Note: the PDK is modified. The flow below ran on ASAP7 with modified .lib files, in which the cells' delays, pin capacitances and power were randomly rescaled. The results are therefore not those of the original ASAP7. The other PDK files (.lef, .gds, wire RC) are unchanged.

--- src/rtl/cpu_pkg.sv ---
// Shared encodings for the multi-cycle MIPS-subset core: FSM states, opcodes,
// funct codes and ALU operations.
package cpu_pkg;

    localparam logic [2:0] S_FETCH  = 3'd0;
    localparam logic [2:0] S_DECODE = 3'd1;
    localparam logic [2:0] S_EXEC   = 3'd2;
    localparam logic [2:0] S_MEM    = 3'd3;
    localparam logic [2:0] S_WB     = 3'd4;
    localparam logic [2:0] S_HALT   = 3'd5;

    localparam logic [5:0] OP_RTYPE = 6'b000000;
    localparam logic [5:0] OP_J     = 6'b000010;
    localparam logic [5:0] OP_BEQ   = 6'b000100;
    localparam logic [5:0] OP_BNE   = 6'b000101;
    localparam logic [5:0] OP_ADDI  = 6'b001000;
    localparam logic [5:0] OP_ORI   = 6'b001101;
    localparam logic [5:0] OP_LW    = 6'b100011;
    localparam logic [5:0] OP_SW    = 6'b101011;
    localparam logic [5:0] OP_HALT  = 6'b111111;

    localparam logic [5:0] FN_SLL = 6'b000000;
    localparam logic [5:0] FN_ADD = 6'b100000;
    localparam logic [5:0] FN_SUB = 6'b100010;
    localparam logic [5:0] FN_AND = 6'b100100;
    localparam logic [5:0] FN_OR  = 6'b100101;
    localparam logic [5:0] FN_SLT = 6'b101010;

    typedef enum logic [2:0] {
        ALU_ADD,
        ALU_SUB,
        ALU_AND,
        ALU_OR,
        ALU_SLT,
        ALU_SLL
    } alu_op_t;

    function automatic logic [31:0] sext16(input logic [15:0] v);
        return {{16{v[15]}}, v};
    endfunction

endpackage

--- src/rtl/regfile.sv ---
// Architectural register file: two asynchronous read ports, one synchronous
// write port, synchronous active-low clear. Register 0 is hard-wired to zero.
module regfile #(
    parameter int REG_COUNT = 32,
    parameter int AW        = $clog2(REG_COUNT)
) (
    input  logic          clk,
    input  logic          reset,
    input  logic [AW-1:0] raddr1,
    input  logic [AW-1:0] raddr2,
    output logic [31:0]   rdata1,
    output logic [31:0]   rdata2,
    input  logic          we,
    input  logic [AW-1:0] waddr,
    input  logic [31:0]   wdata
);

    logic [31:0] regs [REG_COUNT];

    always_ff @(posedge clk) begin
        if (!reset) begin
            for (int i = 0; i < REG_COUNT; i++) begin
                regs[i] <= '0;
            end
        end else if (we && waddr != '0) begin
            regs[waddr] <= wdata;
        end
    end

    assign rdata1 = (raddr1 == '0) ? '0 : regs[raddr1];
    assign rdata2 = (raddr2 == '0) ? '0 : regs[raddr2];

endmodule

--- src/rtl/multicycle_cpu.sv ---
// Multi-cycle MIPS-subset core: one FSM sequences FETCH/DECODE/EXEC/MEM/WB over
// a shared req/ready memory port and a single ALU.
module multicycle_cpu
    import cpu_pkg::*;
#(
    parameter logic [31:0] RESET_PC  = 32'h0000_0000,
    parameter int          REG_COUNT = 32,
    parameter int          CNT_W     = 32
) (
    input  logic             clk,
    input  logic             reset,
    output logic             mem_req,
    output logic             mem_we,
    output logic [31:0]      mem_addr,
    output logic [31:0]      mem_wdata,
    input  logic [31:0]      mem_rdata,
    input  logic             mem_ready,
    output logic [31:0]      PC,
    output logic [2:0]       state,
    output logic             halted,
    output logic             illegal,
    output logic [CNT_W-1:0] retired
);

    localparam int AW = $clog2(REG_COUNT);

    logic [2:0]       state_q;
    logic [31:0]      pc_q;
    logic             illegal_q;
    logic [CNT_W-1:0] retired_q;

    logic [31:0] ir_q, a_q, b_q, imm_q, alu_out_q, mdr_q;

    logic [5:0]  op, funct;
    logic        legal, retire;
    logic [31:0] rs_data, rt_data, src2, alu_res, pc_plus4, br_target;
    logic signed [31:0] a_s, src2_s;
    alu_op_t     alu_op;

    assign op    = ir_q[31:26];
    assign funct = ir_q[5:0];

    always_comb begin
        legal = 1'b0;
        if (op == OP_RTYPE) begin
            case (funct)
                FN_SLL, FN_ADD, FN_SUB, FN_AND, FN_OR, FN_SLT: legal = 1'b1;
                default: legal = 1'b0;
            endcase
        end else begin
            case (op)
                OP_J, OP_BEQ, OP_BNE, OP_ADDI, OP_ORI, OP_LW, OP_SW, OP_HALT: legal = 1'b1;
                default: legal = 1'b0;
            endcase
        end
    end

    regfile #(
        .REG_COUNT(REG_COUNT),
        .AW       (AW)
    ) u_rf (
        .clk   (clk),
        .reset (reset),
        .raddr1(ir_q[21 +: AW]),
        .raddr2(ir_q[16 +: AW]),
        .rdata1(rs_data),
        .rdata2(rt_data),
        .we    (state_q == S_WB),
        .waddr ((op == OP_RTYPE) ? ir_q[11 +: AW] : ir_q[16 +: AW]),
        .wdata ((op == OP_LW) ? mdr_q : alu_out_q)
    );

    always_comb begin
        alu_op = ALU_ADD;
        if (op == OP_RTYPE) begin
            case (funct)
                FN_SUB:  alu_op = ALU_SUB;
                FN_AND:  alu_op = ALU_AND;
                FN_OR:   alu_op = ALU_OR;
                FN_SLT:  alu_op = ALU_SLT;
                FN_SLL:  alu_op = ALU_SLL;
                default: alu_op = ALU_ADD;
            endcase
        end else if (op == OP_ORI) begin
            alu_op = ALU_OR;
        end
    end

    assign src2   = (op == OP_RTYPE) ? b_q : imm_q;
    assign a_s    = a_q;
    assign src2_s = src2;

    always_comb begin
        case (alu_op)
            ALU_SUB: alu_res = a_q - src2;
            ALU_AND: alu_res = a_q & src2;
            ALU_OR:  alu_res = a_q | src2;
            ALU_SLT: alu_res = {31'b0, (a_s < src2_s)};
            ALU_SLL: alu_res = src2 << a_q[4:0];
            default: alu_res = a_q + src2;
        endcase
    end

    assign pc_plus4  = pc_q + 32'd4;
    assign br_target = pc_plus4 + {imm_q[29:0], 2'b00};

    always_comb begin
        retire = 1'b0;
        case (state_q)
            S_DECODE: retire = (op == OP_HALT);
            S_EXEC:   retire = (op == OP_BEQ) || (op == OP_BNE) || (op == OP_J);
            S_MEM:    retire = mem_ready && (op == OP_SW);
            S_WB:     retire = 1'b1;
            default:  retire = 1'b0;
        endcase
    end

    always_ff @(posedge clk) begin
        if (!reset) begin
            state_q   <= S_FETCH;
            pc_q      <= RESET_PC;
            illegal_q <= 1'b0;
            retired_q <= '0;
        end else begin
            if (retire) begin
                retired_q <= retired_q + {{(CNT_W-1){1'b0}}, 1'b1};
            end
            case (state_q)
                S_FETCH: if (mem_ready) state_q <= S_DECODE;
                S_DECODE: begin
                    if (op == OP_HALT) begin
                        state_q <= S_HALT;
                    end else if (!legal) begin
                        state_q   <= S_HALT;
                        illegal_q <= 1'b1;
                    end else begin
                        state_q <= S_EXEC;
                    end
                end
                S_EXEC: begin
                    case (op)
                        OP_LW, OP_SW: state_q <= S_MEM;
                        OP_BEQ: begin
                            pc_q    <= (a_q == b_q) ? br_target : pc_plus4;
                            state_q <= S_FETCH;
                        end
                        OP_BNE: begin
                            pc_q    <= (a_q != b_q) ? br_target : pc_plus4;
                            state_q <= S_FETCH;
                        end
                        OP_J: begin
                            pc_q    <= {pc_plus4[31:28], ir_q[25:0], 2'b00};
                            state_q <= S_FETCH;
                        end
                        default: state_q <= S_WB;
                    endcase
                end
                S_MEM: begin
                    if (mem_ready) begin
                        if (op == OP_SW) begin
                            pc_q    <= pc_plus4;
                            state_q <= S_FETCH;
                        end else begin
                            state_q <= S_WB;
                        end
                    end
                end
                S_WB: begin
                    pc_q    <= pc_plus4;
                    state_q <= S_FETCH;
                end
                default: ;
            endcase
        end
    end

    // Datapath latches carry no reset: each is written before any state reads it.
    always_ff @(posedge clk) begin
        if (state_q == S_FETCH && mem_ready) begin
            ir_q <= mem_rdata;
        end
        if (state_q == S_DECODE) begin
            a_q   <= (op == OP_RTYPE && funct == FN_SLL) ? {27'b0, ir_q[10:6]} : rs_data;
            b_q   <= rt_data;
            imm_q <= (op == OP_ORI) ? {16'b0, ir_q[15:0]} : sext16(ir_q[15:0]);
        end
        if (state_q == S_EXEC) begin
            alu_out_q <= alu_res;
        end
        if (state_q == S_MEM && mem_ready) begin
            mdr_q <= mem_rdata;
        end
    end

    // Request is gated by reset so an in-flight transfer drops in the reset cycle.
    assign mem_req   = reset && (state_q == S_FETCH || state_q == S_MEM);
    assign mem_we    = (state_q == S_MEM) && (op == OP_SW);
    assign mem_addr  = (state_q == S_MEM) ? alu_out_q : pc_q;
    assign mem_wdata = b_q;

    assign PC      = pc_q;
    assign state   = state_q;
    assign halted  = (state_q == S_HALT);
    assign illegal = illegal_q;
    assign retired = retired_q;

endmodule

--- config.mk ---
export PLATFORM = asap7
export DESIGN_NAME = multicycle_cpu
export DESIGN_NICKNAME = d
export VERILOG_FILES = /design/src/rtl/cpu_pkg.sv /design/src/rtl/regfile.sv /design/src/rtl/multicycle_cpu.sv
export SDC_FILE = /design/constraint.sdc
export NUM_CORES = 2
export LEC_CHECK = 0
export BC_NLDM_LIB_FILES = /design/modified/asap7sc7p5t_AO_RVT_FF_nldm_211120.lib /design/modified/asap7sc7p5t_INVBUF_RVT_FF_nldm_220122.lib /design/modified/asap7sc7p5t_OA_RVT_FF_nldm_211120.lib /design/modified/asap7sc7p5t_SIMPLE_RVT_FF_nldm_211120.lib /design/modified/asap7sc7p5t_SEQ_RVT_FF_nldm_220123.lib
export BUFFER_PORTS_ARGS = -buffer_cell BUFx2_ASAP7_75t_R
export CAP_MARGIN = 10
export CORE_MARGIN = 1
export CORE_UTILIZATION = 40
export CORNER = BC
export CTS_CLUSTER_DIAMETER = 5
export CTS_CLUSTER_SIZE = 25
export DETAILED_ROUTE_END_ITERATION = 10
export GPL_TIMING_DRIVEN = 0
export PLACE_DENSITY = 0.57
export RECOVER_POWER = 50
export SYNTH_ARGS = -nofsm -noshare
export SYNTH_HDL_FRONTEND = slang
export SYNTH_SLANG_ARGS = --single-unit
--- constraint.sdc ---
# times in ps, capacitances in fF
create_clock -name clk -period 950 [get_ports clk]
set_input_delay 190 -clock clk [delete_from_list [all_inputs] [get_ports clk]]
set_output_delay 190 -clock clk [all_outputs]
set_load 1 [all_outputs]
--- asap7_excerpts/config.mk ---
# From asap7/config.mk (excerpt)
# The design's config.mk overrides what is set with ?=.
export DONT_USE_CELLS          = *x1p*_ASAP7* *xp*_ASAP7*
export DONT_USE_CELLS          += SDF* ICG*
export IO_PLACER_H             ?= M4
export IO_PLACER_V             ?= M5
export MIN_ROUTING_LAYER       ?= M2
export MIN_CLK_ROUTING_LAYER   ?= M4
export MAX_ROUTING_LAYER       ?= M7
--- asap7_excerpts/tech.lef ---
# From asap7/lef/asap7_tech_1x_201209.lef (excerpt)
LAYER M1
  TYPE ROUTING ;
  DIRECTION VERTICAL ;
  PITCH 0.036 ;
  WIDTH 0.018 ;
END M1
LAYER M2
  TYPE ROUTING ;
  DIRECTION HORIZONTAL ;
  WIDTH 0.018 ;
  PITCH 0.045 0.036 ;
END M2
LAYER M3
  TYPE ROUTING ;
  DIRECTION VERTICAL ;
  PITCH 0.036 ;
  WIDTH 0.018 ;
END M3
LAYER M4
  TYPE ROUTING ;
  DIRECTION HORIZONTAL ;
  PITCH 0.048 ;
  WIDTH 0.024 ;
END M4
LAYER M5
  TYPE ROUTING ;
  DIRECTION VERTICAL ;
  PITCH 0.048 ;
  WIDTH 0.024 ;
END M5
LAYER M6
  TYPE ROUTING ;
  DIRECTION HORIZONTAL ;
  PITCH 0.064 ;
  WIDTH 0.032 ;
END M6
LAYER M7
  TYPE ROUTING ;
  DIRECTION VERTICAL ;
  PITCH 0.064 ;
  WIDTH 0.032 ;
  TYPE ROUTING ;
  DIRECTION VERTICAL ;
END M7
# From asap7/lef/asap7sc7p5t_28_R_1x_220121a.lef (excerpt)
SITE asap7sc7p5t
  CLASS CORE ;
  SIZE 0.054 BY 0.270 ;
END asap7sc7p5t
--- asap7_excerpts/setRC.tcl ---
# From asap7/setRC.tcl (excerpt)
# Resistance in kohm and capacitance in fF, per um of wire. Final timing uses extracted values instead.
set_layer_rc -layer M2 -resistance 4.62311E-02 -capacitance 1.84542E-01
set_layer_rc -layer M3 -resistance 3.63251E-02 -capacitance 1.53955E-01
set_layer_rc -layer M4 -resistance 2.03083E-02 -capacitance 1.89434E-01
set_layer_rc -layer M5 -resistance 1.93005E-02 -capacitance 1.71593E-01
set_layer_rc -layer M6 -resistance 1.18619E-02 -capacitance 1.76146E-01
set_layer_rc -layer M7 -resistance 1.25311E-02 -capacitance 1.47030E-01
set_wire_rc -signal -resistance 3.23151E-02 -capacitance 1.73323E-01
set_wire_rc -clock -resistance 5.13971E-02 -capacitance 1.44549E-01
--- asap7_excerpts/modified/cells.lib ---
/* modified .lib (not the original values) */
/* Excerpt of the modified library that the flow read. It holds, for a selection of cell families,
   the type with the most instances after synthesis. It also covers part of the worst setup path
   after layout. Some of that path's arcs have their delay table, with only the index points near
   the path's slews and loads. Of an arc's conditions, only those that set its delay on the path are
   kept. The other tables are samples, cut to their first index points. All files have the units and
   conditions of the first. Other cells, attributes and tables are omitted. */
/* /design/modified/asap7sc7p5t_AO_RVT_FF_nldm_211120.lib (modified) */
library (asap7sc7p5t_AO_RVT_FF_nldm_211120) {
  delay_model : table_lookup;
  capacitive_load_unit (1,ff);
  leakage_power_unit : "1pW";
  time_unit : "1ps";
  voltage_unit : "1V";
  nom_voltage : 0.77;
  lu_table_template (delay_template_7x7_x1) {
    variable_1 : input_net_transition;
    variable_2 : total_output_net_capacitance;
  }
  power_lut_template (power_template_7x7_x1) {
    variable_1 : input_transition_time;
    variable_2 : total_output_net_capacitance;
  }
  cell (AO21x1_ASAP7_75t_R) {
    area : 0.08748;
    leakage_power () {
      value : 73.8136;
    }
    pin (Y) {
      direction : output;
      function : "(A1 * A2) + (B)";
      max_capacitance : 46.08;
      timing () {
        related_pin : "B";
        timing_sense : positive_unate;
        timing_type : combinational;
        when : "(!A1 * A2)";
        cell_rise (delay_template_7x7_x1) {
          index_1 ("10, 20");
          index_2 ("0.72, 1.44, 2.88, 5.76, 11.52, 23.04, 46.08");
          values ( \
            "19.9957, 23.5559, 30.1979, 43.0864, 68.6853, 119.668, 221.549", \
            "23.5811, 27.2149, 33.9232, 46.8509, 72.4349, 123.419, 225.297" \
          );
        }
      }
      internal_power () {
        related_pin : "B";
        when : "(!A1 * !A2)";
        rise_power (power_template_7x7_x1) {
          index_1 ("5, 10");
          index_2 ("0.72, 1.44, 2.88");
          values ( \
            "0.16816, 0.176071, 0.182932", \
            "0.160086, 0.166595, 0.173696" \
          );
        }
      }
    }
    pin (A1) {
      direction : input;
      capacitance : 0.719209;
    }
    pin (A2) {
      direction : input;
      capacitance : 0.735641;
    }
    pin (B) {
      direction : input;
      capacitance : 0.735977;
    }
  }
}
/* /design/modified/asap7sc7p5t_INVBUF_RVT_FF_nldm_220122.lib (modified) */
library (asap7sc7p5t_INVBUF_RVT_FF_nldm_211120) {
  lu_table_template (delay_template_7x7_x1) {
    variable_1 : input_net_transition;
    variable_2 : total_output_net_capacitance;
  }
  cell (BUFx2_ASAP7_75t_R) {
    area : 0.0729;
    leakage_power () {
      value : 66.1037;
    }
    pin (Y) {
      direction : output;
      function : "A";
      max_capacitance : 92.16;
      timing () {
        related_pin : "A";
        timing_sense : positive_unate;
        timing_type : combinational;
        cell_rise (delay_template_7x7_x1) {
          index_1 ("20, 40, 80, 160");
          index_2 ("2.88, 5.76, 11.52, 23.04");
          values ( \
            "33.7563, 40.8785, 54.3766, 80.9316", \
            "40.3402, 47.4858, 61.1126, 87.6793", \
            "48.8966, 56.2093, 69.7352, 96.4635", \
            "59.8525, 67.5245, 81.04, 107.591" \
          );
        }
      }
    }
    pin (A) {
      direction : input;
      capacitance : 0.530879;
    }
  }
  cell (INVx1_ASAP7_75t_R) {
    area : 0.04374;
    leakage_power () {
      value : 37.1825;
    }
    pin (Y) {
      direction : output;
      function : "!A";
      max_capacitance : 46.08;
      timing () {
        related_pin : "A";
        timing_sense : negative_unate;
        timing_type : combinational;
        cell_rise (delay_template_7x7_x1) {
          index_1 ("5, 10");
          index_2 ("0.72, 1.44");
          values ( \
            "6.22915, 8.5977", \
            "8.00181, 10.6146" \
          );
        }
      }
    }
    pin (A) {
      direction : input;
      capacitance : 0.587996;
    }
  }
}
/* /design/modified/asap7sc7p5t_OA_RVT_FF_nldm_211120.lib (modified) */
library (asap7sc7p5t_OA_RVT_FF_nldm_211120) {
  lu_table_template (delay_template_7x7_x1) {
    variable_1 : input_net_transition;
    variable_2 : total_output_net_capacitance;
  }
  power_lut_template (power_template_7x7_x1) {
    variable_1 : input_transition_time;
    variable_2 : total_output_net_capacitance;
  }
  cell (OA211x2_ASAP7_75t_R) {
    area : 0.11664;
    leakage_power () {
      value : 86.7973;
    }
    pin (Y) {
      direction : output;
      function : "(A1 * B * C) + (A2 * B * C)";
      max_capacitance : 92.16;
      timing () {
        related_pin : "A1";
        timing_sense : positive_unate;
        timing_type : combinational;
        cell_rise (delay_template_7x7_x1) {
          index_1 ("5, 10");
          index_2 ("1.44, 2.88");
          values ( \
            "19.359, 22.2435", \
            "20.7787, 23.5675" \
          );
        }
      }
      internal_power () {
        related_pin : "C";
        when : "(!A1 * A2 * B)";
        rise_power (power_template_7x7_x1) {
          index_1 ("5, 10, 20");
          index_2 ("1.44, 2.88, 5.76");
          values ( \
            "0.326526, 0.335062, 0.3482", \
            "0.323498, 0.331745, 0.344997", \
            "0.319739, 0.326707, 0.33077" \
          );
        }
      }
    }
    pin (A1) {
      direction : input;
      capacitance : 0.584459;
    }
    pin (A2) {
      direction : input;
      capacitance : 0.616053;
    }
    pin (B) {
      direction : input;
      capacitance : 0.471978;
    }
    pin (C) {
      direction : input;
      capacitance : 0.483042;
    }
  }
}
/* /design/modified/asap7sc7p5t_SIMPLE_RVT_FF_nldm_211120.lib (modified) */
library (asap7sc7p5t_SIMPLE_RVT_FF_nldm_250407) {
  lu_table_template (delay_template_7x7) {
    variable_1 : input_net_transition;
    variable_2 : total_output_net_capacitance;
  }
  cell (AND3x1_ASAP7_75t_R) {
    area : 0.08748;
    cell_leakage_power : 37.3997;
    leakage_power () {
      value : 37.3997;
    }
    pin (Y) {
      direction : output;
      function : "(A * B * C)";
      max_capacitance : 46.08;
      timing () {
        related_pin : "B";
        timing_sense : positive_unate;
        timing_type : combinational;
        cell_rise (delay_template_7x7) {
          index_1 ("80, 160");
          index_2 ("0.72, 1.44, 2.88");
          values ( \
            "25.9702, 28.6779, 33.2372", \
            "31.4548, 34.3385, 39.0831" \
          );
        }
      }
    }
    pin (A) {
      direction : input;
      capacitance : 0.659855;
    }
    pin (B) {
      direction : input;
      capacitance : 0.618571;
    }
    pin (C) {
      direction : input;
      capacitance : 0.651871;
    }
  }
  cell (MAJx2_ASAP7_75t_R) {
    area : 0.13122;
    cell_leakage_power : 141.65;
    leakage_power () {
      value : 141.65;
    }
    pin (Y) {
      direction : output;
      function : "(A * B) + (A * C) + (B * C)";
      max_capacitance : 92.16;
      timing () {
        related_pin : "A";
        timing_sense : positive_unate;
        timing_type : combinational;
        cell_rise (delay_template_7x7) {
          index_1 ("5, 10");
          index_2 ("1.44, 2.88");
          values ( \
            "20.4299, 23.5907", \
            "22.2055, 25.3614" \
          );
        }
      }
    }
    pin (A) {
      direction : input;
      capacitance : 0.587479;
    }
    pin (B) {
      direction : input;
      capacitance : 1.11312;
    }
    pin (C) {
      direction : input;
      capacitance : 0.958583;
    }
  }
  cell (NAND2x1_ASAP7_75t_R) {
    area : 0.08748;
    cell_leakage_power : 43.8137;
    leakage_power () {
      value : 43.8137;
    }
    pin (Y) {
      direction : output;
      function : "(!A) + (!B)";
      max_capacitance : 46.08;
      timing () {
        related_pin : "A";
        timing_sense : negative_unate;
        timing_type : combinational;
        cell_rise (delay_template_7x7) {
          index_1 ("40, 80, 160");
          index_2 ("2.88, 5.76");
          values ( \
            "32.8412, 44.2068", \
            "44.4274, 59.2895", \
            "61.3664, 80.819" \
          );
        }
      }
    }
    pin (A) {
      direction : input;
      capacitance : 1.24083;
    }
    pin (B) {
      direction : input;
      capacitance : 1.24263;
    }
  }
  cell (NOR2x1_ASAP7_75t_R) {
    area : 0.08748;
    cell_leakage_power : 26.1476;
    leakage_power () {
      value : 26.1476;
    }
    pin (Y) {
      direction : output;
      function : "(!A * !B)";
      max_capacitance : 46.08;
      timing () {
        related_pin : "A";
        timing_sense : negative_unate;
        timing_type : combinational;
        cell_fall (delay_template_7x7) {
          index_1 ("40, 80, 160");
          index_2 ("5.76, 11.52, 23.04");
          values ( \
            "51.2444, 74.5753, 120.314", \
            "66.9497, 95.6217, 142.503", \
            "87.9166, 125.629, 184.152" \
          );
        }
      }
    }
    pin (A) {
      direction : input;
      capacitance : 1.12212;
    }
    pin (B) {
      direction : input;
      capacitance : 1.13732;
    }
  }
  cell (OR3x1_ASAP7_75t_R) {
    area : 0.08748;
    cell_leakage_power : 43.684;
    leakage_power () {
      value : 43.684;
    }
    pin (Y) {
      direction : output;
      function : "(A) + (B) + (C)";
      max_capacitance : 46.08;
      timing () {
        related_pin : "A";
        timing_sense : positive_unate;
        timing_type : combinational;
        cell_rise (delay_template_7x7) {
          index_1 ("5, 10");
          index_2 ("0.72, 1.44");
          values ( \
            "17.5745, 21.2363", \
            "20.0503, 23.7167" \
          );
        }
      }
    }
    pin (A) {
      direction : input;
      capacitance : 0.53603;
    }
    pin (B) {
      direction : input;
      capacitance : 0.502813;
    }
    pin (C) {
      direction : input;
      capacitance : 0.52994;
    }
  }
  cell (TIELOx1_ASAP7_75t_R) {
    area : 0.04374;
    cell_leakage_power : 1.56968;
    leakage_power () {
      value : 1.56968;
    }
    pin (L) {
      direction : output;
      function : "0";
    }
  }
  cell (XNOR2x2_ASAP7_75t_R) {
    area : 0.16038;
    cell_leakage_power : 177.52;
    leakage_power () {
      value : 177.52;
    }
    pin (Y) {
      direction : output;
      function : "(A * B) + (!A * !B)";
      max_capacitance : 92.16;
      timing () {
        related_pin : "A";
        timing_sense : non_unate;
        timing_type : combinational;
        cell_rise (delay_template_7x7) {
          index_1 ("5, 10, 20");
          index_2 ("1.44, 2.88, 5.76");
          values ( \
            "20.5279, 22.7727, 26.8028", \
            "21.6718, 23.9219, 27.9479", \
            "23.6738, 25.921, 29.9574" \
          );
        }
      }
    }
    pin (A) {
      direction : input;
      capacitance : 0.995661;
    }
    pin (B) {
      direction : input;
      capacitance : 0.933193;
    }
  }
}
/* /design/modified/asap7sc7p5t_SEQ_RVT_FF_nldm_220123.lib (modified) */
library (asap7sc7p5t_SEQ_RVT_FF_nldm_220123) {
  lu_table_template (delay_template_7x7) {
    variable_1 : input_net_transition;
    variable_2 : total_output_net_capacitance;
  }
  power_lut_template (passive_power_template_7x1) {
    variable_1 : input_transition_time;
  }
  cell (DFFHQNx1_ASAP7_75t_R) {
    area : 0.2916;
    leakage_power () {
      value : 156.726;
    }
    pin (QN) {
      direction : output;
      function : "IQN";
      max_capacitance : 46.08;
      timing () {
        related_pin : "CLK";
        timing_sense : non_unate;
        timing_type : rising_edge;
        cell_rise (delay_template_7x7) {
          index_1 ("10, 20");
          index_2 ("1.44, 2.88");
          values ( \
            "42.4812, 48.4794", \
            "45.3475, 51.3378" \
          );
        }
      }
    }
    pin (CLK) {
      direction : input;
      capacitance : 0.563771;
      internal_power () {
        when : "(!D * !QN)";
        fall_power (passive_power_template_7x1) {
          index_1 ("5, 10");
          values ( \
            "0.810231, 0.803691" \
          );
        }
      }
    }
    pin (D) {
      direction : input;
      capacitance : 0.671058;
    }
    ff (IQN,IQNN) {
      clocked_on : "CLK";
      next_state : "!D";
    }
  }
}
# results with the modified .lib
# Word level (Yosys, flattened, before mapping)
# Memories as Yosys holds them, arrays and structs flattened. A register that Yosys moved wholly into a read port is not among the register bits.
# Index checks and enable logic that the tools add are counted.
[totals]
ff_bits = 213
elab_cells = 114
inputBits = 35
ram_bits = 1024
out_inout_bits = 135
mem_count = 1
latch_bits = 0
mem_bits_ro = 0
[memory_table]
columns = ["name", "words", "width", "rd", "rd_ports_with_merged_regs", "write_ports", "line_no", "source"]
rows = [
  ["u_rf.regs", 32, 32, 2, 2, 32, "regfile.sv:18", "logic [31:0] regs [REG_COUNT];"],
]
[classes]
bitwise_logic = 4
eq_ne = 29
n_div = 0
n_addsub = 5
n_shift = 1
mul = 0
n_lt_le_gt_ge = 1
reduce_logical = 27
n_mux = 35
[ops]
columns = ["op", "n"]
rows = [
  ["two-way mux 32 bit", 8],
  ["one-hot mux 32 bit (3 select lines)", 2],
  ["one-hot mux 32 bit (5 select lines)", 1],
  ["adder 32 bit", 2],
  ["equality test 6 bit (second input constant)", 8],
  ["adder 32 x 1 -> 32 bit (second input constant)", 1],
  ["adder 32 x 3 -> 32 bit (second input constant)", 1],
  ["bitwise AND 32 bit", 1],
  ["equality test 32 bit", 1],
  ["< comparator 32 bit", 1],
  ["inequality test 32 bit", 1],
  ["OR 32 bit", 1],
  ["OR reduction 32 bit", 1],
  ["left shift 32 x 5 -> 32 bit", 1],
  ["subtractor 32 bit", 1],
  ["one-hot mux 3 bit (5 select lines)", 2],
  ["two-way mux 5 bit", 5],
  ["two-way mux 3 bit", 6],
  ["equality test 3 x 2 -> 1 bit (second input constant)", 4],
  ["equality test 3 bit (second input constant)", 4],
  ["equality test 6 x 3 -> 1 bit (second input constant)", 2],
  ["equality test 6 x 4 -> 1 bit (second input constant)", 2],
  ["logical NOT 6 bit", 2],
  ["logical NOT 5 bit", 2],
  ["other kinds (21)", 42],
]

# Longest topological paths before layout
[logic_depth]
depth_word = 9
depth_mapped = 20
depth_no_buf = 16

# Modules after synthesis
# Synthesis repeated with hierarchy kept, for this count alone.
[unflattened]
hier_cells = 10577
area_unflattened_um2 = 1200.138
[modules_own_cells]
columns = ["module", "seq_area_each_um2", "cells_per_inst", "instances", "area_per_inst_um2"]
rows = [
  ["regfile", 289.267, 7513, 1, 848.366],
  ["multicycle_cpu", 70.859, 3064, 1, 351.772],
]

# Least setup slack after synthesis
# OpenSTA, ideal clock, no wires.
[synth_timing]
path_type = "input-to-reg"
start = "input mem_ready"
end = "register retired_q[31] (netlist: retired[31])"
path_stages = 14
required_time_ps = 943.1
setup_time_ps = 6.9
n_path_buf = 3
arrival_ps = 793.3
setup_slack_ps = 149.7
cell_sequence = "AND4x1 NAND2x1 AO31x2 OR5x1 OR5x1 BUFx3 OR5x1 BUFx3 OR5x1 OR3x1 BUFx3 OR3x2 OR3x1 AND3x2"
[synth_between]
elab_chain_len = 2
[synth_rtl]
columns = ["element", "line_no", "source"]
rows = [
  ["start: declaration", "multicycle_cpu.sv:17", "input logic mem_ready,"],
  ["logical AND 1 bit", "multicycle_cpu.sv:112", "S_MEM: retire = mem_ready && (op == OP_SW);"],
  ["one-hot mux 1 bit (4 select lines)", "multicycle_cpu.sv:109", "case (state_q)"],
  ["end signal: assignment", "multicycle_cpu.sv:126", "retired_q <= retired_q + {{(CNT_W-1){1'b0}}, 1'b1};"],
  ["end: declaration", "multicycle_cpu.sv:30", "logic [CNT_W-1:0] retired_q;"],
]
# Every way passes these cells.
# A chain may end at the register's enable or synchronous reset.

# The excerpt's cells in the synthesized netlist
[synth_cells_by_type]
columns = ["lib_cell", "n", "total_area_um2"]
rows = [
  ["AO21x1", 1622, 141.893],
  ["DFFHQNx1", 1240, 361.584],
  ["INVx1", 1228, 53.713],
  ["AND3x1", 1193, 104.364],
  ["BUFx2", 1043, 76.035],
  ["OA211x2", 964, 112.441],
  ["NAND2x1", 869, 76.020],
  ["OR3x1", 439, 38.404],
  ["NOR2x1", 172, 15.047],
  ["XNOR2x2", 157, 25.180],
  ["MAJx2", 88, 11.547],
  ["TIELOx1", 1, 0.044],
  ["types not in the excerpt (36)", 1596, 178.255],
  ["all cells", 10612, 1194.525],
]

# Cell delays on the worst setup path of the routed design
# Extracted parasitics: loads include the wires, and delays are computed at the effective capacitance, not at the whole load.
[layout_launch]
path_type = "reg-to-reg"
launch_clk_at_ps = 188.8
[layout_arcs]
columns = ["lib_cell", "arc", "edges", "input_wire_delay_ps", "input_slew_ps", "output_load_fF", "arc_delay_ps", "t_out_ps"]
rows = [
  ["DFFHQNx1", "CLK to QN", "rise to rise", 0.0, 18.2, 2.84, 50.5, 239.3],
  ["BUFx2", "A to Y", "rise to rise", 0.2, 28.5, 8.92, 50.4, 289.9],
  ["AND4x1", "D to Y", "rise to rise", 1.5, 54.0, 8.61, 46.5, 337.9],
  ["BUFx2", "A to Y", "rise to rise", 5.7, 62.6, 9.75, 61.2, 404.8],
  ["BUFx2", "A to Y", "rise to rise", 0.6, 59.0, 10.86, 62.9, 468.3],
  ["BUFx2", "A to Y", "rise to rise", 0.8, 64.8, 14.42, 72.1, 541.2],
  ["AND3x1", "B to Y", "rise to rise", 2.2, 84.8, 0.94, 27.1, 570.6],
  ["AO21x1", "B to Y", "rise to rise", 0.1, 11.5, 13.01, 71.4, 642.1],
  ["NOR2x1", "A to Y", "rise to fall", 8.7, 147.3, 15.81, 140.5, 791.3],
  ["BUFx2", "A to Y", "fall to fall", 2.2, 193.2, 19.46, 110.5, 904.0],
  ["NAND2x1", "A to Y", "fall to rise", 10.2, 104.7, 5.21, 62.6, 976.9],
  ["BUFx2", "A to Y", "rise to rise", 0.6, 75.3, 9.62, 62.4, 1039.9],
  ["AND3x1", "C to Y", "rise to rise", 3.8, 61.2, 0.94, 22.7, 1066.4],
  ["AO21x1", "B to Y", "rise to rise", 0.1, 11.1, 0.89, 21.2, 1087.8],
]
[layout_capture]
arrival_ps = 1087.9
required_time_ps = 1119.3
setup_slack_ps = 31.4

# results with the modified .lib
==> qor.yml <==
status: "completed"
diodes: 0
irDropWorstVdd_uv: 4960
io_pins: 170
portBuffers: 166
grt_setup_unrepaired: "false"
p_sw_frac: 0.413
placed_cells: 11400
whs_ps: 34.1
dpl.hpwl_um: 47200
yosysWarnings: 1
root_buffer: "BUFx16f"
grt_pass1_wl_um: 78600
synth.most_common_cell: "AO21x1"
wl_per_cell_um: 5.26
place.gp.congestion: 0.750
cts_inserted_buffers: 226
seqCellArea_um2: 362
worstPathCellList: "BUFx2, AND4x1, BUFx2, BUFx2, BUFx2, AND3x1, AO21x1, NOR2x1, BUFx2, NAND2x1, BUFx2, AND3x1, AO21x1"
syn-cell-area_um2: 1190
grt_max_degree: 19
hold_start: "mem_rdata[12]"
drcViolationCount: 0
clkPwrFrac: 0.269
yosysTopAreaCellShare: 0.303
clock_skew_ps: 36.5
fmax_mhz: 1090
design_area_um2: 1350
worst_pin_slew_ps: 208
drive_above_1_share: 0.333
clk_latency_ps: 204
hp-class: "in2reg"
stdcell_count: 11800
power_density_nw_per_um2: 13200
synth.area.top_cells: "DFFHQNx1 30%, AO21x1 12%, OA211x2 9.4%"
cp.required_ps: 1119
setup_violations: 0
min_to: "ir_q[12]"
synth.largest_area_cell: "DFFHQNx1"
worstSetupPathType: "reg2reg"
syn2layout_area_growth_pct: 12.9
start_util: 0.401
htree_levels: 4
rr_endpoint: "u_rf.regs[7][6]"
rrSetupSlack_ps: 31
utilization: 0.453
relSlewSlack: 0.351
cts_resized: 0
drt_first_iter_violations: 3371
max-cap-violations: 0
cp-end-kind: "register"
dpl_worst_slack_ps: 69.4
synth_top_cells_by_count: "1,622 x AO21x1, 1,240 x DFFHQNx1, 1,228 x INVx1, 1,193 x AND3x1, 1,043 x BUFx2"
coreArea_um2: 2980
final.min_clock_period_ps: 919
chipHeight_um: 56.6
clkTransAtPathRegs_ps: 20
slew_viol_final: 0
tns_ps: 0
total_power_mw: 17.7
fillers: 15400
first_pass_iters: 6
overflow: 0
fin_nets: 11000
detail-route-antenna-nets: 0
combPwrFrac: 0.577
worstSetupStartpointType: "register"
multi_input_area_um2: 701
internal_power_mw: 10.4
hold_buffers: 0
clk_path_buf_depth: 4
setup_slack_ps: 31.4
cts_sinks: 1240
rows: 202
ys_types: 48
track_usage: 0.220
viasPerCell: 10.2
crit_path_max_fanout: 10
min_delay_path_depth: 2
period_share: 0.967
r2r_start: "ir_q[30]"
synth_flop_cell: "DFFHQNx1"
ys_ff_latch: 1240
power.switching_mw: 7.33
syn_avg_cell_area_um2: 0.113
synth_cells: 10600
tritoncts: "done"
final-hold-violation-count: 0
die_width_um: 56.6
vias: 120000
die_area_um2: 3210
p_leak_nw: 814
crit_arrival_ps: 1088
power_frac_seq: 0.154
cp_common_cell: "BUFx2"
grt_pass1_vias: 93700
ys_seq_area_frac: 0.303
routed_wl_um: 62100
slowest_delay_ps: 141
cts_setup_buffers: 0
cpMaxStageDelayCell: "NOR2x1"
reg2reg_depth: 13
async_reset_ff_frac: 0
place_area_um2: 1220
==> critical path: cells and delay by family, from the launching register on <==
| family | cells | cell delay, ps |
|---|---|---|
| and+or+nand+nor | 5 | 299 |
| DFF | 1 | 51 |
| AOI/OAI and AO/OA | 2 | 93 |
| buffers and inverters | 6 | 420 |
==> registers in the layout, summed over array words and instances (netlist names), named ones only <==
signal,flops
mdr_q,32
state,3
PC,30
a_q,32
ir_q,32
retired,32
alu_out_q,32
mem_wdata,32
imm_q,17
illegal,1
u_rf.regs,992
==> cells by family after synthesis <==
group,after synthesis,synth area share
AOI/OAI and AO/OA,3430,0.302
and+or+nand+nor,3383,0.251
buffers and inverters,2290,0.110
DFF,1240,0.303
xor gates and xnor gates,177,0.0238
adders and majority gates,91,0.0102
other,1,0.0000366
==> power groups by stage <==
stage                     logic (mW)  registers (mW)  clock network (mW)
after floorplan                 7.31            2.75                   0
after global placement          9.76            2.82                   0
after detailed placement        9.78            2.82                   0
after CTS                       9.80            2.73                4.74
after global routing            10.1            2.74                4.86
final                           10.2            2.73                4.77
==> how the worst max path moves through the flow <==
| stage | from | to |
|---|---|---|
| global route | ir_q[30] | alu_out_q[20] |
| global placement | ir_q[30] | alu_out_q[20] |
| finish | ir_q[30] | u_rf.regs[7][6] |
| CTS | ir_q[30] | alu_out_q[20] |
| floorplan | mem_ready | retired[31] |
| detailed placement | ir_q[30] | alu_out_q[20] |
==> layout make-up <==
cell class,count,area share
Tap cell,608,0.0132
Inverter,1231,0.0399
Tie cell,2,0.0000649
Multi-Input combinational cell,7081,0.520
Clock buffer,226,0.0719
Buffer,1059,0.0575
Sequential cell,1240,0.268
Clock inverter,194,0.0200
Timing Repair Buffer,166,0.00898
==> metal layers <==
| metal | vias to the layer above | routed length [um] | track usage |
|---|---|---|---|
| M7 | - | 13 | 0 |
| M6 | 14 | 309 | 0.00479 |
| M1 | 37500 | - | - |
| M2 | 64600 | 17500 | 0.420 |
| M3 | 14800 | 26500 | 0.404 |
| M4 | 2766 | 12700 | 0.157 |
| M5 | 262 | 5040 | 0.107 |
==> layout by cell type (no fill, tap or decap), drive strengths merged, types with 88 or more instances in the layout <==
master | synthesis | routed
OAI21 | 167 | 167
AND2 | 356 | 356
BUF | 1059 | 1451
XNOR2 | 157 | 157
OR3 | 440 | 440
AND3 | 1194 | 1194
OA211 | 964 | 964
OA21 | 279 | 279
NOR2 | 172 | 172
DFFHQN | 1240 | 1240
OR2 | 172 | 172
NAND2 | 869 | 869
AO21 | 1622 | 1622
MAJ | 88 | 88
INV | 1231 | 1393
(Power assumes the default switching activity.)
